This design was run with modified .lib files in place of the original ASAP7 PDK's. Gate delays, capacitances and power were changed (see the excerpt below), so these are not the results of the original ASAP7. The PDK's .lef, .gds and wire RC files are unchanged.

==> config.mk <==
export PLATFORM = asap7
export DESIGN_NAME = counter_ctrl_arbiter
export DESIGN_NICKNAME = d
export VERILOG_FILES = /design/src/rtl/ctrl_arb_pkg.sv /design/src/rtl/rr_arbiter2.sv /design/src/rtl/counter_ctrl_arbiter.sv
export SDC_FILE = /design/constraint.sdc
export NUM_CORES = 1
export LEC_CHECK = 0
export ABC_AREA = 1
export BUFFER_PORTS_ARGS = -buffer_cell BUFx3_ASAP7_75t_R
export CAP_MARGIN = 20
export CORE_MARGIN = 1.5
export CORE_UTILIZATION = 44
export CORNER = WC
export DETAILED_ROUTE_END_ITERATION = 10
export GPL_TIMING_DRIVEN = 0
export PLACE_DENSITY_LB_ADDON = 0.1
export SLEW_MARGIN = 5
export SYNTH_ARGS = -nofsm -noshare
export SYNTH_HDL_FRONTEND = slang
export SYNTH_HIERARCHICAL = 1
export SYNTH_MINIMUM_KEEP_SIZE = 0
export SYNTH_SLANG_ARGS = --single-unit
export WC_NLDM_LIB_FILES = /design/modified/asap7sc7p5t_AO_RVT_SS_nldm_211120.lib /design/modified/asap7sc7p5t_INVBUF_RVT_SS_nldm_220122.lib /design/modified/asap7sc7p5t_OA_RVT_SS_nldm_211120.lib /design/modified/asap7sc7p5t_SIMPLE_RVT_SS_nldm_211120.lib /design/modified/asap7sc7p5t_SEQ_RVT_SS_nldm_220123.lib
==> constraint.sdc <==
# times in ps, capacitances in fF
create_clock -name wb_clk_i -period 270 [get_ports wb_clk_i]
set_input_delay 0 -clock wb_clk_i [delete_from_list [all_inputs] [get_ports wb_clk_i]]
set_output_delay 0 -clock wb_clk_i [all_outputs]
set_load 1 [all_outputs]
==> src/rtl/ctrl_arb_pkg.sv <==
// Shared types and constants for the counter control/arbitration block.
package ctrl_arb_pkg;

  typedef enum logic [1:0] {
    ST_IDLE = 2'd0,
    ST_RUN  = 2'd1,
    ST_HALT = 2'd2
  } state_t;

  localparam logic [1:0] REG_CTRL   = 2'd0;
  localparam logic [1:0] REG_LOAD   = 2'd1;
  localparam logic [1:0] REG_LIMIT  = 2'd2;
  localparam logic [1:0] REG_STATUS = 2'd3;

  localparam int CTRL_EN       = 0;
  localparam int CTRL_ONESHOT  = 1;
  localparam int CTRL_IRQ_EN   = 3;
  localparam int CTRL_STEP_LSB = 8;
  localparam logic [31:0] CTRL_MASK = 32'h0000_FF0B;

  localparam int STAT_RUN  = 0;
  localparam int STAT_HIT  = 1;
  localparam int STAT_PEND = 2;

  localparam logic REQ_WB = 1'b0;
  localparam logic REQ_LA = 1'b1;

  function automatic logic [31:0] byte_merge(input logic [31:0] old_val,
                                             input logic [31:0] new_val,
                                             input logic [3:0]  sel);
    logic [31:0] m;
    m = {{8{sel[3]}}, {8{sel[2]}}, {8{sel[1]}}, {8{sel[0]}}};
    return (old_val & ~m) | (new_val & m);
  endfunction

endpackage

==> src/rtl/rr_arbiter2.sv <==
// Two-requester round-robin arbiter: combinational grant, registered last-grant.
// Requests are levels; a loser is served the next cycle if it still requests.
module rr_arbiter2
  import ctrl_arb_pkg::*;
(
  input  logic i_clk,
  input  logic i_rst,
  input  logic i_req_wb,
  input  logic i_req_la,
  output logic o_gnt_vld,
  output logic o_gnt_id
);

  logic r_last;

  always_comb begin
    o_gnt_vld = 1'b0;
    o_gnt_id  = REQ_WB;
    if (!i_rst) begin
      if (i_req_wb && i_req_la) begin
        o_gnt_vld = 1'b1;
        o_gnt_id  = (r_last == REQ_LA) ? REQ_WB : REQ_LA;
      end else if (i_req_wb) begin
        o_gnt_vld = 1'b1;
        o_gnt_id  = REQ_WB;
      end else if (i_req_la) begin
        o_gnt_vld = 1'b1;
        o_gnt_id  = REQ_LA;
      end
    end
  end

  always_ff @(posedge i_clk) begin
    if (i_rst)          r_last <= REQ_LA;
    else if (o_gnt_vld) r_last <= o_gnt_id;
  end

endmodule

==> src/rtl/counter_ctrl_arbiter.sv <==
// Wishbone register block, run/halt FSM and WB/LA load arbitration for the counter.
// Ack one cycle after the access edge, never back-to-back; loads issue the cycle after request.
module counter_ctrl_arbiter
  import ctrl_arb_pkg::*;
#(
  parameter int          BITS      = 30,
  parameter logic [31:0] BASE_ADDR = 32'h3000_0000
) (
  input  logic            wb_clk_i,
  input  logic            wb_rst_i,
  input  logic            wbs_stb_i,
  input  logic            wbs_cyc_i,
  input  logic            wbs_we_i,
  input  logic [3:0]      wbs_sel_i,
  input  logic [31:0]     wbs_dat_i,
  input  logic [31:0]     wbs_adr_i,
  output logic            wbs_ack_o,
  output logic [31:0]     wbs_dat_o,
  input  logic            la_load_req,
  input  logic [BITS-1:0] la_load_val,
  output logic            la_load_gnt,
  input  logic [BITS-1:0] cnt_value,
  output logic            cnt_load,
  output logic [BITS-1:0] cnt_load_val,
  output logic            cnt_en,
  output logic [7:0]      cnt_step,
  output logic            irq
);

  logic            r_ack;
  logic [31:0]     r_dat;
  logic [31:0]     r_ctrl;
  logic [BITS-1:0] r_load;
  logic [BITS-1:0] r_limit;
  logic            r_hit;
  logic            r_wb_pend;
  state_t          r_state;

  state_t          w_state_nxt;
  logic            w_hit_set;
  logic            w_acc;
  logic            w_addr_hit;
  logic            w_wr;
  logic [1:0]      w_reg;
  logic            w_load_wr;
  logic            w_w1c;
  logic            w_gnt_vld;
  logic            w_gnt_id;
  logic [31:0]     w_cnt32;
  logic [31:0]     w_status;
  logic            w_unused;

  assign w_acc      = wbs_cyc_i & wbs_stb_i & ~r_ack;
  assign w_addr_hit = (wbs_adr_i[31:4] == BASE_ADDR[31:4]);
  assign w_reg      = wbs_adr_i[3:2];
  assign w_wr       = w_acc & wbs_we_i & w_addr_hit;
  assign w_load_wr  = w_wr & (w_reg == REG_LOAD);
  assign w_w1c      = w_wr & (w_reg == REG_STATUS) & wbs_sel_i[0] & wbs_dat_i[STAT_HIT];
  assign w_cnt32    = 32'(cnt_value);
  assign w_unused   = &{1'b0, wbs_adr_i[1:0], w_cnt32[31:24]};

  rr_arbiter2 u_arb (
    .i_clk     (wb_clk_i),
    .i_rst     (wb_rst_i),
    .i_req_wb  (r_wb_pend),
    .i_req_la  (la_load_req),
    .o_gnt_vld (w_gnt_vld),
    .o_gnt_id  (w_gnt_id)
  );

  always_comb begin
    w_status            = '0;
    w_status[STAT_RUN]  = (r_state == ST_RUN);
    w_status[STAT_HIT]  = r_hit;
    w_status[STAT_PEND] = r_wb_pend;
    w_status[31:8]      = w_cnt32[23:0];
  end

  always_comb begin
    w_state_nxt = r_state;
    w_hit_set   = 1'b0;
    case (r_state)
      ST_IDLE: if (r_ctrl[CTRL_EN]) w_state_nxt = ST_RUN;
      ST_RUN: begin
        if (!r_ctrl[CTRL_EN]) begin
          w_state_nxt = ST_IDLE;
        end else if (r_ctrl[CTRL_ONESHOT]) begin
          if (cnt_value >= r_limit) begin
            w_state_nxt = ST_HALT;
            w_hit_set   = 1'b1;
          end
        end else if (cnt_value == r_limit) begin
          w_hit_set = 1'b1;
        end
      end
      ST_HALT: begin
        if (!r_ctrl[CTRL_EN]) w_state_nxt = ST_IDLE;
        else if (w_gnt_vld)   w_state_nxt = ST_RUN;
      end
      default: w_state_nxt = ST_IDLE;
    endcase
  end

  always_ff @(posedge wb_clk_i) begin
    if (wb_rst_i) begin
      r_ack     <= 1'b0;
      r_dat     <= '0;
      r_ctrl    <= '0;
      r_load    <= '0;
      r_limit   <= '0;
      r_hit     <= 1'b0;
      r_wb_pend <= 1'b0;
      r_state   <= ST_IDLE;
    end else begin
      r_ack   <= w_acc;
      r_dat   <= '0;
      r_state <= w_state_nxt;
      if (w_acc && !wbs_we_i && w_addr_hit) begin
        case (w_reg)
          REG_CTRL:  r_dat <= r_ctrl;
          REG_LOAD:  r_dat <= 32'(r_load);
          REG_LIMIT: r_dat <= 32'(r_limit);
          default:   r_dat <= w_status;
        endcase
      end
      if (w_wr && w_reg == REG_CTRL)
        r_ctrl <= byte_merge(r_ctrl, wbs_dat_i, wbs_sel_i) & CTRL_MASK;
      if (w_load_wr)
        r_load <= BITS'(byte_merge(32'(r_load), wbs_dat_i, wbs_sel_i));
      if (w_wr && w_reg == REG_LIMIT)
        r_limit <= BITS'(byte_merge(32'(r_limit), wbs_dat_i, wbs_sel_i));
      // A fresh LOAD write outranks a WB grant in the same cycle.
      if (w_load_wr)
        r_wb_pend <= 1'b1;
      else if (w_gnt_vld && w_gnt_id == REQ_WB)
        r_wb_pend <= 1'b0;
      if (w_hit_set)  r_hit <= 1'b1;
      else if (w_w1c) r_hit <= 1'b0;
    end
  end

  assign wbs_ack_o    = r_ack;
  assign wbs_dat_o    = r_dat;
  assign cnt_load     = w_gnt_vld;
  assign la_load_gnt  = w_gnt_vld & (w_gnt_id == REQ_LA);
  assign cnt_load_val = !w_gnt_vld ? '0 : (w_gnt_id == REQ_LA) ? la_load_val : r_load;
  assign cnt_en       = (r_state == ST_RUN) & ~w_gnt_vld;
  assign cnt_step     = r_ctrl[CTRL_STEP_LSB +: 8];
  assign irq          = r_hit & r_ctrl[CTRL_IRQ_EN];

endmodule

==> asap7_excerpts/config.mk <==
# Some lines of asap7/config.mk
# A value set with ?= is a default, which the design's own settings replace.
export DONT_USE_CELLS          = *x1p*_ASAP7* *xp*_ASAP7*
export DONT_USE_CELLS          += SDF* ICG*
export MIN_ROUTING_LAYER       ?= M2
export MIN_CLK_ROUTING_LAYER   ?= M4
export MAX_ROUTING_LAYER       ?= M7
==> asap7_excerpts/tech.lef <==
# Some lines of asap7/lef/asap7_tech_1x_201209.lef
LAYER M1
  TYPE ROUTING ;
  DIRECTION VERTICAL ;
  PITCH 0.036 ;
  WIDTH 0.018 ;
END M1
LAYER M2
  TYPE ROUTING ;
  DIRECTION HORIZONTAL ;
  WIDTH 0.018 ;
  PITCH 0.045 0.036 ;
END M2
LAYER M3
  TYPE ROUTING ;
  DIRECTION VERTICAL ;
  PITCH 0.036 ;
  WIDTH 0.018 ;
END M3
LAYER M4
  TYPE ROUTING ;
  DIRECTION HORIZONTAL ;
  PITCH 0.048 ;
  WIDTH 0.024 ;
END M4
LAYER M5
  TYPE ROUTING ;
  DIRECTION VERTICAL ;
  PITCH 0.048 ;
  WIDTH 0.024 ;
END M5
LAYER M6
  TYPE ROUTING ;
  DIRECTION HORIZONTAL ;
  PITCH 0.064 ;
  WIDTH 0.032 ;
END M6
LAYER M7
  TYPE ROUTING ;
  DIRECTION VERTICAL ;
  PITCH 0.064 ;
  WIDTH 0.032 ;
  TYPE ROUTING ;
  DIRECTION VERTICAL ;
END M7
# Some lines of asap7/lef/asap7sc7p5t_28_R_1x_220121a.lef
SITE asap7sc7p5t
  CLASS CORE ;
  SIZE 0.054 BY 0.270 ;
END asap7sc7p5t
==> asap7_excerpts/setRC.tcl <==
# Some lines of asap7/setRC.tcl
# kohm/um and fF/um, for estimates until the routed wires are extracted.
set_layer_rc -layer M2 -resistance 4.62311E-02 -capacitance 1.84542E-01
set_layer_rc -layer M3 -resistance 3.63251E-02 -capacitance 1.53955E-01
set_layer_rc -layer M4 -resistance 2.03083E-02 -capacitance 1.89434E-01
set_layer_rc -layer M5 -resistance 1.93005E-02 -capacitance 1.71593E-01
set_layer_rc -layer M6 -resistance 1.18619E-02 -capacitance 1.76146E-01
set_layer_rc -layer M7 -resistance 1.25311E-02 -capacitance 1.47030E-01
set_wire_rc -signal -resistance 3.23151E-02 -capacitance 1.73323E-01
set_wire_rc -clock -resistance 5.13971E-02 -capacitance 1.44549E-01
==> asap7_excerpts/modified/cells.lib <==
/* Modified .lib (not the original ASAP7 values) */
/* Excerpt of the modified library that the flow read. Cells: for some kinds of gate, the type with
   the most instances after synthesis (run 1). Some cells of the worst setup path after layout (run
   1) are included. Some of that path's arcs have their delay table, with only the index points near
   the path's slews and loads. Of an arc's conditions, only those that set its delay on the path are
   kept. The other tables are samples, cut to their first index points. Units and nominal
   conditions, the same in each file, are given once. Everything else is left out. */
/* /design/modified/asap7sc7p5t_AO_RVT_SS_nldm_211120.lib (modified) */
library (asap7sc7p5t_AO_RVT_SS_nldm_211120) {
  delay_model : table_lookup;
  capacitive_load_unit (1,ff);
  leakage_power_unit : "1pW";
  time_unit : "1ps";
  voltage_unit : "1V";
  nom_voltage : 0.63;
  lu_table_template (delay_template_7x7_x1) {
    variable_1 : input_net_transition;
    variable_2 : total_output_net_capacitance;
  }
  cell (AO22x1_ASAP7_75t_R) {
    area : 0.13122;
    pin (Y) {
      direction : output;
      function : "(A1 * A2) + (B1 * B2)";
      max_capacitance : 46.08;
      timing () {
        related_pin : "A1";
        timing_sense : positive_unate;
        timing_type : combinational;
        when : "(A2 * !B1 * B2)";
        cell_fall (delay_template_7x7_x1) {
          index_1 ("10, 20");
          index_2 ("0.72, 1.44");
          values ( \
            "30.5812, 34.5345", \
            "32.6188, 36.5729" \
          );
        }
      }
    }
    pin (A1) {
      direction : input;
      capacitance : 0.399527;
    }
    pin (A2) {
      direction : input;
      capacitance : 0.437781;
    }
    pin (B1) {
      direction : input;
      capacitance : 0.425281;
    }
    pin (B2) {
      direction : input;
      capacitance : 0.454688;
    }
  }
  cell (AOI21x1_ASAP7_75t_R) {
    area : 0.11664;
    leakage_power () {
      value : 1374.67;
    }
    pin (Y) {
      direction : output;
      function : "(!A1 * !B) + (!A2 * !B)";
      max_capacitance : 23.04;
    }
    pin (A1) {
      direction : input;
      capacitance : 1.18387;
    }
    pin (A2) {
      direction : input;
      capacitance : 1.01815;
    }
    pin (B) {
      direction : input;
      capacitance : 1.2263;
    }
  }
}
/* /design/modified/asap7sc7p5t_INVBUF_RVT_SS_nldm_220122.lib (modified) */
library (asap7sc7p5t_INVBUF_RVT_SS_nldm_211120) {
  lu_table_template (delay_template_7x7_x1) {
    variable_1 : input_net_transition;
    variable_2 : total_output_net_capacitance;
  }
  power_lut_template (power_template_7x7_x1) {
    variable_1 : input_transition_time;
    variable_2 : total_output_net_capacitance;
  }
  cell (BUFx2_ASAP7_75t_R) {
    area : 0.0729;
    leakage_power () {
      value : 2470.53;
    }
    pin (Y) {
      direction : output;
      function : "A";
      max_capacitance : 92.16;
    }
    pin (A) {
      direction : input;
      capacitance : 0.582475;
    }
  }
  cell (BUFx6f_ASAP7_75t_R) {
    area : 0.1458;
    pin (Y) {
      direction : output;
      function : "A";
      max_capacitance : 184.32;
      timing () {
        related_pin : "A";
        timing_sense : positive_unate;
        timing_type : combinational;
        cell_fall (delay_template_7x7_x1) {
          index_1 ("10, 20, 40, 80");
          index_2 ("5.76, 11.52");
          values ( \
            "24.0602, 28.7505", \
            "27.0417, 31.784", \
            "32.8408, 37.5582", \
            "41.5668, 46.5657" \
          );
        }
      }
    }
    pin (A) {
      direction : input;
      capacitance : 1.28713;
    }
  }
  cell (INVx1_ASAP7_75t_R) {
    area : 0.04374;
    leakage_power () {
      value : 643.514;
    }
    pin (Y) {
      direction : output;
      function : "!A";
      max_capacitance : 46.08;
      internal_power () {
        related_pin : "A";
        rise_power (power_template_7x7_x1) {
          index_1 ("5, 10, 20");
          index_2 ("0.72, 1.44, 2.88");
          values ( \
            "0.107384, 0.109042, 0.11022", \
            "0.104314, 0.106677, 0.108066", \
            "0.100797, 0.10243, 0.104171" \
          );
        }
      }
    }
    pin (A) {
      direction : input;
      capacitance : 0.515102;
    }
  }
  cell (INVx4_ASAP7_75t_R) {
    area : 0.08748;
    pin (Y) {
      direction : output;
      function : "!A";
      max_capacitance : 184.32;
      timing () {
        related_pin : "A";
        timing_sense : negative_unate;
        timing_type : combinational;
        cell_fall (delay_template_7x7_x1) {
          index_1 ("10, 20, 40");
          index_2 ("5.76, 11.52");
          values ( \
            "10.3764, 15.9188", \
            "13.3278, 18.9907", \
            "18.1593, 24.9978" \
          );
        }
      }
    }
    pin (A) {
      direction : input;
      capacitance : 1.93214;
    }
  }
}
/* /design/modified/asap7sc7p5t_OA_RVT_SS_nldm_211120.lib (modified) */
library (asap7sc7p5t_OA_RVT_SS_nldm_211120) {
  lu_table_template (delay_template_7x7_x1) {
    variable_1 : input_net_transition;
    variable_2 : total_output_net_capacitance;
  }
  power_lut_template (power_template_7x7_x1) {
    variable_1 : input_transition_time;
    variable_2 : total_output_net_capacitance;
  }
  cell (OAI21x1_ASAP7_75t_R) {
    area : 0.11664;
    leakage_power () {
      value : 1221.89;
    }
    pin (Y) {
      direction : output;
      function : "(!A1 * !A2) + (!B)";
      max_capacitance : 46.08;
      timing () {
        related_pin : "A1";
        timing_sense : negative_unate;
        timing_type : combinational;
        cell_rise (delay_template_7x7_x1) {
          index_1 ("5, 10, 20");
          index_2 ("0.72, 1.44");
          values ( \
            "10.8807, 14.2476", \
            "11.8965, 15.2474", \
            "14.0748, 17.4342" \
          );
        }
      }
      internal_power () {
        related_pin : "B";
        when : "(!A1 * A2)";
        rise_power (power_template_7x7_x1) {
          index_1 ("5, 10, 20");
          index_2 ("0.72, 1.44, 2.88");
          values ( \
            "0.283741, 0.287291, 0.290407", \
            "0.278698, 0.28224, 0.287263", \
            "0.271896, 0.276668, 0.280016" \
          );
        }
      }
    }
    pin (A1) {
      direction : input;
      capacitance : 0.863722;
    }
    pin (A2) {
      direction : input;
      capacitance : 0.734468;
    }
    pin (B) {
      direction : input;
      capacitance : 0.98075;
    }
  }
}
/* /design/modified/asap7sc7p5t_SIMPLE_RVT_SS_nldm_211120.lib (modified) */
library (asap7sc7p5t_SIMPLE_RVT_SS_nldm_211120) {
  lu_table_template (delay_template_7x7_x1) {
    variable_1 : input_net_transition;
    variable_2 : total_output_net_capacitance;
  }
  cell (AND3x1_ASAP7_75t_R) {
    area : 0.08748;
    leakage_power () {
      value : 2065.69;
    }
    pin (Y) {
      direction : output;
      function : "(A * B * C)";
      max_capacitance : 46.08;
      timing () {
        related_pin : "A";
        timing_sense : positive_unate;
        timing_type : combinational;
        cell_rise (delay_template_7x7_x1) {
          index_1 ("5, 10, 20");
          index_2 ("0.72, 1.44");
          values ( \
            "35.5993, 42.0753", \
            "36.9431, 43.3809", \
            "40.0233, 46.4801" \
          );
        }
      }
    }
    pin (A) {
      direction : input;
      capacitance : 0.641942;
    }
    pin (B) {
      direction : input;
      capacitance : 0.598026;
    }
    pin (C) {
      direction : input;
      capacitance : 0.597101;
    }
  }
  cell (MAJx2_ASAP7_75t_R) {
    area : 0.13122;
    leakage_power () {
      value : 2233.24;
    }
    pin (Y) {
      direction : output;
      function : "(A * B) + (A * C) + (B * C)";
      max_capacitance : 92.16;
      timing () {
        related_pin : "A";
        timing_sense : positive_unate;
        timing_type : combinational;
        cell_rise (delay_template_7x7_x1) {
          index_1 ("5, 10");
          index_2 ("1.44, 2.88");
          values ( \
            "29.1732, 34.5915", \
            "30.5766, 35.9798" \
          );
        }
      }
    }
    pin (A) {
      direction : input;
      capacitance : 0.46138;
    }
    pin (B) {
      direction : input;
      capacitance : 0.868371;
    }
    pin (C) {
      direction : input;
      capacitance : 0.732575;
    }
  }
  cell (NAND2x1_ASAP7_75t_R) {
    area : 0.08748;
    leakage_power () {
      value : 1264.68;
    }
    pin (Y) {
      direction : output;
      function : "(!A) + (!B)";
      max_capacitance : 46.08;
    }
    pin (A) {
      direction : input;
      capacitance : 0.850907;
    }
    pin (B) {
      direction : input;
      capacitance : 0.850488;
    }
  }
  cell (NAND2x2_ASAP7_75t_R) {
    area : 0.1458;
    pin (Y) {
      direction : output;
      function : "(!A) + (!B)";
      max_capacitance : 92.16;
      timing () {
        related_pin : "B";
        timing_sense : negative_unate;
        timing_type : combinational;
        cell_rise (delay_template_7x7_x1) {
          index_1 ("10, 20, 40");
          index_2 ("1.44, 2.88");
          values ( \
            "13.3788, 18.0366", \
            "16.644, 21.1462", \
            "21.8727, 27.8028" \
          );
        }
      }
    }
    pin (A) {
      direction : input;
      capacitance : 1.64792;
    }
    pin (B) {
      direction : input;
      capacitance : 1.75807;
    }
  }
  cell (NOR2x1_ASAP7_75t_R) {
    area : 0.08748;
    leakage_power () {
      value : 906.195;
    }
    pin (Y) {
      direction : output;
      function : "(!A * !B)";
      max_capacitance : 46.08;
    }
    pin (A) {
      direction : input;
      capacitance : 1.09064;
    }
    pin (B) {
      direction : input;
      capacitance : 1.10856;
    }
  }
  cell (NOR2x2_ASAP7_75t_R) {
    area : 0.1458;
    pin (Y) {
      direction : output;
      function : "(!A * !B)";
      max_capacitance : 92.16;
      timing () {
        related_pin : "B";
        timing_sense : negative_unate;
        timing_type : combinational;
        cell_fall (delay_template_7x7_x1) {
          index_1 ("20, 40");
          index_2 ("1.44, 2.88, 5.76");
          values ( \
            "13.5815, 16.8991, 23.1038", \
            "18.0647, 22.6117, 29.6663" \
          );
        }
      }
    }
    pin (A) {
      direction : input;
      capacitance : 2.09975;
    }
    pin (B) {
      direction : input;
      capacitance : 2.23558;
    }
  }
  cell (OR4x1_ASAP7_75t_R) {
    area : 0.10206;
    leakage_power () {
      value : 960.644;
    }
    pin (Y) {
      direction : output;
      function : "(A) + (B) + (C) + (D)";
      max_capacitance : 46.08;
      timing () {
        related_pin : "A";
        timing_sense : positive_unate;
        timing_type : combinational;
        cell_rise (delay_template_7x7_x1) {
          index_1 ("5, 10");
          index_2 ("0.72, 1.44, 2.88");
          values ( \
            "13.1466, 16.4745, 22.85", \
            "14.4246, 17.7531, 24.1634" \
          );
        }
      }
    }
    pin (A) {
      direction : input;
      capacitance : 0.45427;
    }
    pin (B) {
      direction : input;
      capacitance : 0.418102;
    }
    pin (C) {
      direction : input;
      capacitance : 0.414799;
    }
    pin (D) {
      direction : input;
      capacitance : 0.430456;
    }
  }
  cell (XOR2x2_ASAP7_75t_R) {
    area : 0.16038;
    leakage_power () {
      value : 3587.77;
    }
    pin (Y) {
      direction : output;
      function : "(A * !B) + (!A * B)";
      max_capacitance : 92.16;
      timing () {
        related_pin : "A";
        timing_sense : positive_unate;
        timing_type : combinational;
        when : "!B";
        cell_rise (delay_template_7x7_x1) {
          index_1 ("5, 10, 20");
          index_2 ("1.44, 2.88");
          values ( \
            "37.2561, 44.1423", \
            "38.8989, 45.7703", \
            "41.7288, 48.6" \
          );
        }
      }
    }
    pin (A) {
      direction : input;
      capacitance : 0.694749;
    }
    pin (B) {
      direction : input;
      capacitance : 0.738948;
    }
  }
}
/* /design/modified/asap7sc7p5t_SEQ_RVT_SS_nldm_220123.lib (modified) */
library (asap7sc7p5t_SEQ_RVT_SS_nldm_220123) {
  lu_table_template (delay_template_7x7) {
    variable_1 : input_net_transition;
    variable_2 : total_output_net_capacitance;
  }
  power_lut_template (passive_power_template_7x1) {
    variable_1 : input_transition_time;
  }
  cell (DFFHQNx1_ASAP7_75t_R) {
    area : 0.2916;
    leakage_power () {
      value : 2392.66;
    }
    pin (QN) {
      direction : output;
      function : "IQN";
      max_capacitance : 46.08;
      timing () {
        related_pin : "CLK";
        timing_sense : non_unate;
        timing_type : rising_edge;
        cell_fall (delay_template_7x7) {
          index_1 ("40, 80, 160");
          index_2 ("0.72, 1.44, 2.88");
          values ( \
            "56.8446, 62.6546, 71.8137", \
            "64.2921, 70.0959, 79.2512", \
            "74.7061, 80.514, 89.6945" \
          );
        }
      }
    }
    pin (CLK) {
      direction : input;
      capacitance : 0.446638;
      internal_power () {
        when : "(!D * !QN)";
        fall_power (passive_power_template_7x1) {
          index_1 ("5, 10, 20");
          values ( \
            "0.487406, 0.485135, 0.48071" \
          );
        }
      }
    }
    pin (D) {
      direction : input;
      capacitance : 0.524726;
    }
    ff (IQN,IQNN) {
      clocked_on : "CLK";
      next_state : "!D";
    }
  }
}
# results with the modified .lib
Cells and area after synthesis (run 1), for the excerpt's cell types:

Cells by type
* INVx1: count 213, area 9.317 um^2
* DFFHQNx1: count 109, area 31.784 um^2
* OAI21x1: count 93, area 10.848 um^2
* AOI21x1: count 78, area 9.098 um^2
* NOR2x1: count 77, area 6.736 um^2
* AO22x1: count 71, area 9.317 um^2
* NAND2x1: count 46, area 4.024 um^2
* BUFx2: count 35, area 2.552 um^2
* OR4x1: count 12, area 1.225 um^2
* NOR2x2: count 10, area 1.458 um^2
* BUFx6f: count 8, area 1.166 um^2
* AND3x1: count 7, area 0.612 um^2
* MAJx2: count 6, area 0.787 um^2
* XOR2x2: count 2, area 0.321 um^2
* NAND2x2: count 1, area 0.146 um^2
* other types (11): count 73, area 7.290 um^2
* all cells: count 841, area 96.680 um^2

Cell delays on the worst setup path of the routed design (run 1):

Loads are pin plus wire capacitance. Wire resistance can move a delay away from a plain table lookup.

* kind: flip-flop to output port
* clock arrival at the launching flip-flop: 82.9 ps

Arcs
* DFFHQNx1: pins CLK -> QN, edges rise -> fall, input wire delay 0.0 ps, slew at the input 41.2 ps, load capacitance 1.71 fF, cell delay 64.6 ps
* INVx2: pins A -> Y, edges fall -> rise, input wire delay 0.1 ps, slew at the input 30.3 ps, load capacitance 3.92 fF, cell delay 20.4 ps
* INVx3: pins A -> Y, edges rise -> fall, input wire delay 1.1 ps, slew at the input 28.4 ps, load capacitance 2.38 fF, cell delay 11.9 ps
* NOR2x2: pins B -> Y, edges fall -> rise, input wire delay 0.2 ps, slew at the input 12.2 ps, load capacitance 3.24 fF, cell delay 17.6 ps
* NOR2x2: pins B -> Y, edges rise -> fall, input wire delay 0.3 ps, slew at the input 29.0 ps, load capacitance 4.17 fF, cell delay 22.3 ps
* NAND2x2: pins B -> Y, edges fall -> rise, input wire delay 0.3 ps, slew at the input 26.6 ps, load capacitance 2.08 fF, cell delay 20.5 ps
* INVx4: pins A -> Y, edges rise -> fall, input wire delay 0.2 ps, slew at the input 24.3 ps, load capacitance 9.03 fF, cell delay 16.1 ps
* BUFx6f: pins A -> Y, edges fall -> fall, input wire delay 3.6 ps, slew at the input 26.4 ps, load capacitance 6.49 fF, cell delay 28.8 ps
* AO22x1: pins A1 -> Y, edges fall -> fall, input wire delay 1.9 ps, slew at the input 17.4 ps, load capacitance 0.79 fF, cell delay 32.5 ps
* BUFx3: pins A -> Y, edges fall -> fall, input wire delay 0.1 ps, slew at the input 14.2 ps, load capacitance 1.34 fF, cell delay 23.3 ps

* data arrival time: 348.7 ps
* data required time: 270.0 ps
* path slack: -78.7 ps

# results with the modified .lib
==> flow_summary.json, run 1 <==
{
  "wl_m3_um": 1330,
  "setup-tns-final_ps": -3585,
  "synth_nets": 975,
  "peakVddDrop_uv": 2550,
  "startpoint_type": "register",
  "power_density_nw_per_um2": 5640,
  "cts_tree": "built",
  "hold_ws_ps": 4.04,
  "overflow": 0,
  "num_rows": 54,
  "io_buffers": 204,
  "die_area_sq_um": 318,
  "grt_pass1_wl_um": 4270,
  "p_sw_frac": 0.252,
  "clock_path_buffers": 2,
  "cts_max_level": 3,
  "finalCritPeriodShare": 1.29,
  "power.leakage_nw": 2250,
  "cts-root-buf": "BUFx4",
  "drc": 0,
  "grt_pass1_vias": 8329,
  "drv_cap": 0,
  "failed_checks": "negative setup slack",
  "rsz0062_at_grt": "true",
  "worst_slew_pin_slew_ps": 132,
  "crit_arrival_ps": 349,
  "wl_per_cell_um": 2.00,
  "die_h_um": 17.8,
  "area_growth_pct": 46.9,
  "cts_buffers": 9,
  "required_ps": 270,
  "track_usage": 0.106,
  "utilization": 0.658,
  "core_area_sq_um": 216,
  "path_max_fanout": 10,
  "syn_inst": 841,
  "setup_viol": 123,
  "start_util": 0.448,
  "run_status": "finished with violations",
  "dp.cells": 1153,
  "dr_total_vias": 8914,
  "stdcell_count": 1422,
  "critical-path-max-stage-delay_ps": 65,
  "place_ws_ps": -37.2,
  "crit_type": "reg2out",
  "synth_area_sq_um": 96.7,
  "worstHoldPathType": "in2reg",
  "p_int_mw": 0.597,
  "cts_sinks": 109,
  "dp_hpwl_um": 2120,
  "path_common_cell": "NOR2x2",
  "hold_viol": 0,
  "finalMaxSlewViolations": 0,
  "pwr-share-seq": 0.505,
  "ys.warnings.count": 33,
  "finalClockSkew_ps": 6.28,
  "grt_max_degree": 18,
  "slew-limit-headroom": 0.588,
  "fin_nets": 1443,
  "p_clk_frac": 0.286,
  "clk_latency_ps": 84,
  "ios": 209,
  "finalCriticalPeriod_ps": 349,
  "timing.final.ws_setup_ps": -78.7,
  "drt-initial-drc-count": 113,
  "drt-m2-wl_um": 1120,
  "clk_pin_slew_ps": 42,
  "ys_seq_area_frac": 0.329,
  "gp_congestion": 0.554,
  "antenna_cells": 0,
  "synth.distinct_cells": 26,
  "fp.dieW_um": 17.8,
  "cp_cell_sequence": "INVx2, INVx3, NOR2x2, NOR2x2, NAND2x2, INVx4, BUFx6f, AO22x1, BUFx3",
  "power.switching_mw": 0.202,
  "dr.pass1.iters": 4,
  "via_per_inst": 6.27,
  "cp_slowest_cell": "DFFHQNx1",
  "synth_seq_cells": 109,
  "synth.avg_cell_area_sq_um": 0.115,
  "endpoint_kind": "primary output",
  "wl_m4_um": 247,
  "p_comb_frac": 0.209,
  "antenna_left": 0,
  "max_freq_mhz": 2870,
  "drive_gt1_frac": 0.454,
  "wl_um": 2840
}
[state kept, by name, summed over array words and instances (netlist names)]
signal	flops
r_wb_pend	1
r_limit	30
r_hit	1
r_state	2
r_load	30
wbs_dat_o	32
r_ctrl	11
u_arb/r_last	1
wbs_ack_o	1
[critical path, delay by kind of cell, from the launching register on]
family / cells / cell delay (ps)
simple gates: 3 / 60
compound gates: 1 / 32
flops: 1 / 65
buf+inv: 5 / 101
[timing repair]
action,CTS,global route
resized for setup,69,20
endpoints found under the setup margin,120,136
hold buffers,158,9
pin swaps,65,27
endpoints found under the hold margin,104,13
setup buffers,74,13
cloned,2,2
[power groups by stage]
| stage | Sequential [mW] | Clock (mW) | Combinational, mW |
|---|---|---|---|
| after floorplan | 0.422 | 0 | 0.0614 |
| after detailed placement | 0.422 | 0 | 0.123 |
| after CTS | 0.405 | 0.230 | 0.164 |
| after global placement | 0.422 | 0 | 0.122 |
| after global routing | 0.404 | 0.241 | 0.174 |
| final | 0.404 | 0.229 | 0.167 |
[worst paths after layout]
| path | from | to | slack [ps] | cells past startpoint |
|---|---|---|---|---|
| setup / recovery | r_wb_pend$_SDFFE_PP0P_ | cnt_load_val[12] | -79 | 9 |
| setup reg to reg | wbs_ack_o$_SDFF_PP0_ | r_limit[14]$_SDFFE_PP0P_ | -33 | 9 |
| hold / removal | wbs_dat_i[19] | r_load[19]$_SDFFE_PP0P_ | 4 | 6 |
| hold reg to reg | r_state[1]$_SDFFE_PP0P_ | r_state[1]$_SDFFE_PP0P_ | 67 | 1 |
[cells in the mapped netlist, drive strengths merged]
cell / count / area [sq um]
OR3: 8 / 0.700
AO21: 24 / 2.10
OA21: 12 / 1.22
INV: 220 / 9.78
OR4: 12 / 1.22
OAI22: 12 / 1.75
AO32: 1 / 0.117
AOI21: 78 / 9.10
NAND2: 47 / 4.17
DFFHQN: 109 / 31.8
OAI21: 93 / 10.8
XOR2: 2 / 0.321
MAJ: 6 / 0.787
AO211: 1 / 0.233
OR2: 3 / 0.262
AND3: 7 / 0.612
NOR2: 87 / 8.19
BUF: 46 / 3.98
AND2: 2 / 0.175
AO22: 71 / 9.32
[routing by layer]
metal  part of all wire  GRT usage  up-vias
M1                    -          -     3619
M2                 0.39      0.240     4666
M3                 0.47      0.208      493
M4                0.087     0.0285      136
M5                0.051     0.0370        0
M6                    0          0        0
M7                    0          0        -
[stage by stage]
step           area (sq um)  total power, mW
2_1_floorplan          96.9            0.484
3_3_place_gp            118            0.545
3_5_place_dp            118            0.545
4_1_cts                 140            0.799
5_1_grt                 142            0.819
6_report                142            0.801
[cell families (layout without fill, tap and decap cells)]
family	count (synthesis)	count (layout)	synth area share
AOI/OAI and AO/OA	292	292	0.359
adders and majority gates	6	6	0.00814
and+or+nand+nor	166	166	0.159
xor gates and xnor gates	2	2	0.00332
DFF	109	109	0.329
buffers and inverters	266	739	0.142
[final cells by class]
type,count,area [sq um]
fill,1295,73.7
multi-input combinational,466,51.6
timing repair buffer,458,38.7
sequential,109,31.8
inverter,220,10.1
buffer,45,4.81
tap,108,3.15
clock buffer,11,1.33
clock inverter,5,0.452
[cells in the final DEF (no fill, tap or decap), drive strengths merged]
cell type / n
MAJ: 6
OAI21: 93
NOR2: 87
AND3: 7
NAND2: 47
OR4: 12
XOR2: 2
OA21: 12
OAI22: 12
AND2: 2
OR2: 3
DFFHQN: 109
INV: 225
AO21: 24
BUF: 514
AO211: 1
OR3: 8
AO32: 1
AO22: 71
AOI21: 78
Note: power is estimated with default switching activity, not from simulation.
==> run 2, diff against run 1 <==
GPL_TIMING_DRIVEN = default   (was 0)
# results with the modified .lib
==> flow_summary.json, run 2 (synthesized netlist as in run 1, its figures left out) <==
{
  "setup-tns-final_ps": -3010,
  "drv_cap": 0,
  "setup_viol": 113,
  "max_freq_mhz": 2960,
  "dp.cells": 1215,
  "drc": 0,
  "worstHoldPathType": "in2reg",
  "failed_checks": "negative setup slack",
  "fin_nets": 1467,
  "largest_register_ffs": 32,
  "clk_latency_ps": 82,
  "dr.pass1.iters": 3,
  "die_area_sq_um": 318,
  "wl_um": 2750,
  "path_max_fanout": 6,
  "fin_total_pwr_mw": 0.782,
  "cts_max_level": 3,
  "hold_viol": 0,
  "rsz0062_at_grt": "true",
  "wl_per_cell_um": 1.91,
  "core_area_sq_um": 216,
  "run_status": "finished with violations",
  "dr_total_vias": 8860,
  "worst_slew_pin_slew_ps": 149,
  "startpoint_type": "register",
  "num_rows": 54,
  "via_per_inst": 6.14,
  "drive_gt1_frac": 0.469,
  "finalClockSkew_ps": 5.31,
  "start_util": 0.448,
  "clock_path_buffers": 2,
  "final_cell_mix": "BUFx2, BUFx3, INVx1",
  "cts_sinks": 109,
  "gp_congestion": 0.554,
  "dp_hpwl_um": 1980,
  "power.leakage_nw": 2280,
  "cp_cell_sequence": "INVx2, INVx3, NOR2x2, NOR2x2, NAND2x2, INVx4, BUFx6f, AO22x2, BUFx3",
  "cts_buffers": 9,
  "overflow": 0,
  "crit_type": "reg2out",
  "die_h_um": 17.8,
  "power_density_nw_per_um2": 5430,
  "endpoint_kind": "primary output",
  "layout_commonest_cell": "BUFx2",
  "crit_arrival_ps": 338,
  "peakVddDrop_uv": 2590,
  "clk_pin_slew_ps": 39,
  "grt_pass1_wl_um": 4230,
  "path_common_cell": "NOR2x2",
  "required_ps": 270,
  "finalCritPeriodShare": 1.25,
  "slew-limit-headroom": 0.535,
  "cp_slowest_cell": "DFFHQNx1",
  "hold_ws_ps": 3.45,
  "io_buffers": 204,
  "path_delay_family": "buffers and inverters",
  "finalMaxSlewViolations": 0,
  "critical-path-max-stage-delay_ps": 64,
  "drt-initial-drc-count": 89,
  "antenna_cells": 0,
  "ios": 209,
  "antenna_left": 0,
  "cts_tree": "built",
  "grt_pass1_vias": 8546,
  "fp.dieW_um": 17.8,
  "cts-root-buf": "BUFx4",
  "grt_max_degree": 38,
  "area_growth_pct": 49.0,
  "track_usage": 0.103,
  "timing.final.ws_setup_ps": -68.2,
  "critical_path_buf_inv_count": 5,
  "finalCriticalPeriod_ps": 338,
  "stdcell_count": 1444
}
[run 2: cell count changes in the layout (fill, tap and decap cells not counted), sizes merged]
cell	delta
BUF	+19
INV	-2
NOR2	+5
[run 2: final cells by class]
type / count / area (sq um)
clock buffer: 11 / 1.30
clock inverter: 3 / 0.175
fill: 1258 / 71.7
inverter: 220 / 10.1
multi-input combinational: 471 / 53.0
sequential: 109 / 31.8
tap: 108 / 3.15
timing repair buffer: 522 / 44.6
[run 2: report_power, final]
group / switching [mW] / internal, mW / total, mW / leakage (nW)
registers: 0.000445 / 0.404 / 0.405 / 208
logic: 0.0687 / 0.0961 / 0.167 / 2040
clock network: 0.122 / 0.0882 / 0.210 / 31.3
[run 2: final timing paths]
check / start / end / slack [ps] / cells past startpoint
max reg2reg: wbs_ack_o$_SDFF_PP0_ / r_load[6]$_SDFFE_PP0P_ / -22 / 8
max: r_wb_pend$_SDFFE_PP0P_ / cnt_load_val[25] / -68 / 9
min: wbs_dat_i[5] / r_load[5]$_SDFFE_PP0P_ / 3 / 6
min reg2reg: r_state[1]$_SDFFE_PP0P_ / r_state[1]$_SDFFE_PP0P_ / 67 / 1
[run 2: worst min-delay path, cell delays in order]
cell	delay, ps
BUFx2	20
BUFx3	20
BUFx2	21
INVx1	8
BUFx2	24
AOI21x1	11
[run 2: per-layer routing]
layer | GRT usage | vias up | routed length (um)
M4 | 0.0292 | 144 | 243
M1 | - | 3670 | -
M3 | 0.208 | 464 | 1300
M2 | 0.225 | 4578 | 1050
M7 | 0 | - | 0
M6 | 0 | 2 | 0
M5 | 0.0390 | 2 | 152
[run 2: repair_timing]
item,4_1_cts,5_1_grt
cloned,10,2
gates resized for setup,52,52
setup endpoints to repair,98,122
hold buffers,167,5
setup buffers,23,11
pin swaps,37,41
hold endpoints to repair,105,9
[run 2: metrics by stage]
stage | instance area (sq um) | setup WS (ps) | util
after floorplan | 96.9 | -12.4 | -
after global placement | 123 | -16.0 | 0.570
after detailed placement | 123 | -18.8 | 0.570
after CTS | 141 | -74.6 | 0.652
after global routing | 144 | -84.5 | 0.668
final | 144 | -68.2 | 0.668
==> run 3, diff against run 2 <==
CORE_ASPECT_RATIO = 0.9   (was default)
TNS_END_PERCENT = 1   (was default)
# results with the modified .lib
==> flow_summary.json, run 3 (synthesized netlist as in run 1, its figures left out) <==
{
  "finalMaxSlewViolations": 0,
  "setup-tns-final_ps": -3126,
  "final_cell_mix": "BUFx2, BUFx3, INVx1",
  "drive_gt1_frac": 0.424,
  "p_int_mw": 0.628,
  "clk_latency_ps": 86,
  "finalClockSkew_ps": 6.58,
  "worstHoldPathType": "in2reg",
  "antenna_left": 0,
  "startpoint_type": "register",
  "hold_path_startpoint": "wbs_adr_i[3]",
  "min_to": "r_hit$_SDFFE_PP0P_",
  "grt_pass1_wl_um": 3950,
  "area_growth_pct": 42.1,
  "p_sw_frac": 0.241,
  "dr_total_vias": 8486,
  "die_area_sq_um": 318,
  "num_rows": 51,
  "required_ps": 270,
  "grt_pass1_vias": 8215,
  "r2r_cells": 7,
  "run_status": "finished with violations",
  "r2r_start": "wbs_ack_o$_SDFF_PP0_",
  "track_usage": 0.0968,
  "rsz0062_at_grt": "true",
  "via_per_inst": 6.11,
  "core_area_sq_um": 215,
  "placed_cell_area_sq_um": 121,
  "p_comb_frac": 0.194,
  "cts_setup_buffers": 0,
  "crit_type": "reg2out",
  "dr.pass1.iters": 4,
  "ios": 209,
  "drc": 0,
  "wl_um": 2520,
  "r2r_slack_ps": -23,
  "critical-path-max-stage-delay_ps": 64,
  "finalCriticalPeriod_ps": 344,
  "fin_nets": 1417,
  "wl_per_cell_um": 1.82,
  "grt_max_degree": 32,
  "path_delay_family": "buffers and inverters",
  "finalCritPeriodShare": 1.27,
  "hold_depth": 6,
  "path_max_fanout": 17,
  "timing.final.ws_setup_ps": -74.1,
  "worst_slew_pin_slew_ps": 146,
  "fp.dieW_um": 18.6,
  "critical_path_buf_inv_count": 5,
  "power.leakage_nw": 1970,
  "slew-limit-headroom": 0.545,
  "overflow": 0,
  "failed_checks": "negative setup slack",
  "power_density_nw_per_um2": 6050,
  "r2r-end": "r_load[18]$_SDFFE_PP0P_",
  "clk_pin_slew_ps": 42,
  "cp_cell_sequence": "INVx2, INVx3, NOR2x2, NOR2x2, NAND2x1, INVx2, BUFx6f, AO22x1, BUFx3",
  "io_buffers": 204,
  "layout_commonest_cell": "BUFx2",
  "max_freq_mhz": 2910,
  "start_util": 0.450,
  "pwr-share-seq": 0.487,
  "dp_hpwl_um": 2000,
  "gp_congestion": 0.552,
  "cts_tree": "built",
  "power.switching_mw": 0.200,
  "design_area_sq_um": 137,
  "cts_sinks": 109,
  "setup_viol": 100,
  "cts-root-buf": "BUFx4",
  "utilization": 0.639,
  "antenna_cells": 0,
  "cts_max_level": 3,
  "peakVddDrop_uv": 3270,
  "clock_path_buffers": 2,
  "endpoint_kind": "primary output",
  "crit_arrival_ps": 344,
  "drv_cap": 0,
  "largest_register_ffs": 32,
  "hold_viol": 0,
  "drt-initial-drc-count": 112,
  "cts_buffers": 9,
  "cp_slowest_cell": "DFFHQNx1",
  "p_clk_frac": 0.319,
  "die_h_um": 17.1
}
[run 3: cell types whose count changed in the layout (fill, tap and decap cells not counted), sizes merged]
cell     previous run  this run
INV               223       222
BUF               533       489
NOR2               92        87
CKINVDC             0         2
[run 3: how the worst max path moves through the flow]
| stage | endpoint | slack [ps] | from | cells after the start |
|---|---|---|---|---|
| 5_1_grt | cnt_load_val[20] | -93 | r_wb_pend$_SDFFE_PP0P_ | 9 |
| 4_1_cts | cnt_load_val[11] | -78 | r_wb_pend$_SDFFE_PP0P_ | 9 |
| 6_report | cnt_load_val[23] | -74 | r_wb_pend$_SDFFE_PP0P_ | 9 |
| 3_3_place_gp | r_load[22]$_SDFFE_PP0P_ | -23 | wbs_adr_i[25] | 8 |
| 2_1_floorplan | r_load[14]$_SDFFE_PP0P_ | -12 | wbs_ack_o$_SDFF_PP0_ | 8 |
| 3_5_place_dp | r_load[22]$_SDFFE_PP0P_ | -24 | wbs_adr_i[31] | 8 |
[run 3: final cells by class]
class / instances / area, sq um
Fill cell: 1237 / 77.6
Multi-Input combinational cell: 466 / 51.2
Timing Repair Buffer: 477 / 38.9
Sequential cell: 109 / 31.8
Inverter: 220 / 9.93
Tap cell: 102 / 2.97
Clock buffer: 12 / 1.74
Clock inverter: 4 / 0.860
[run 3: what timing repair did]
item	CTS	global route
gates resized for setup	19	4
hold buffers	177	1
hold endpoints to repair	107	1
pin swaps	6	7
setup endpoints to repair	103	109
[run 3: metal layers]
metal,wire (um),up-vias,GRT usage,share of wire
M3,1170,432,0.192,0.46
M2,970,4351,0.216,0.38
M7,0,-,0,0
M6,0,0,0,0
M4,230,136,0.0324,0.091
M5,152,0,0.0305,0.060
M1,-,3567,-,-
[run 3: power groups by stage]
stage	Combinational (mW)	Sequential (mW)	Clock, mW
floorplan	0.0614	0.422	0
global placement	0.122	0.422	0
detailed placement	0.122	0.422	0
CTS	0.161	0.404	0.268
global route	0.168	0.404	0.278
finish	0.161	0.404	0.265
[run 3: worst min-delay path, stage by stage]
cell,delay (ps)
BUFx2,17
BUFx3,22
INVx1,11
OR3x1,32
OAI21x1,14
AOI21x1,9
[run 3: through the flow]
stage / total power [mW] / std cells / hold slack [ps] / setup slack (ps)
finish: 0.831 / 1390 / 2.75 / -74.1
global route: 0.850 / 1390 / 2.69 / -93.3
CTS: 0.833 / 1389 / 0.0719 / -77.7
detailed placement: 0.544 / 1196 / 30.9 / -23.9
global placement: 0.544 / 1196 / 30.5 / -23.0
floorplan: 0.484 / 841 / 4.91 / -12.4
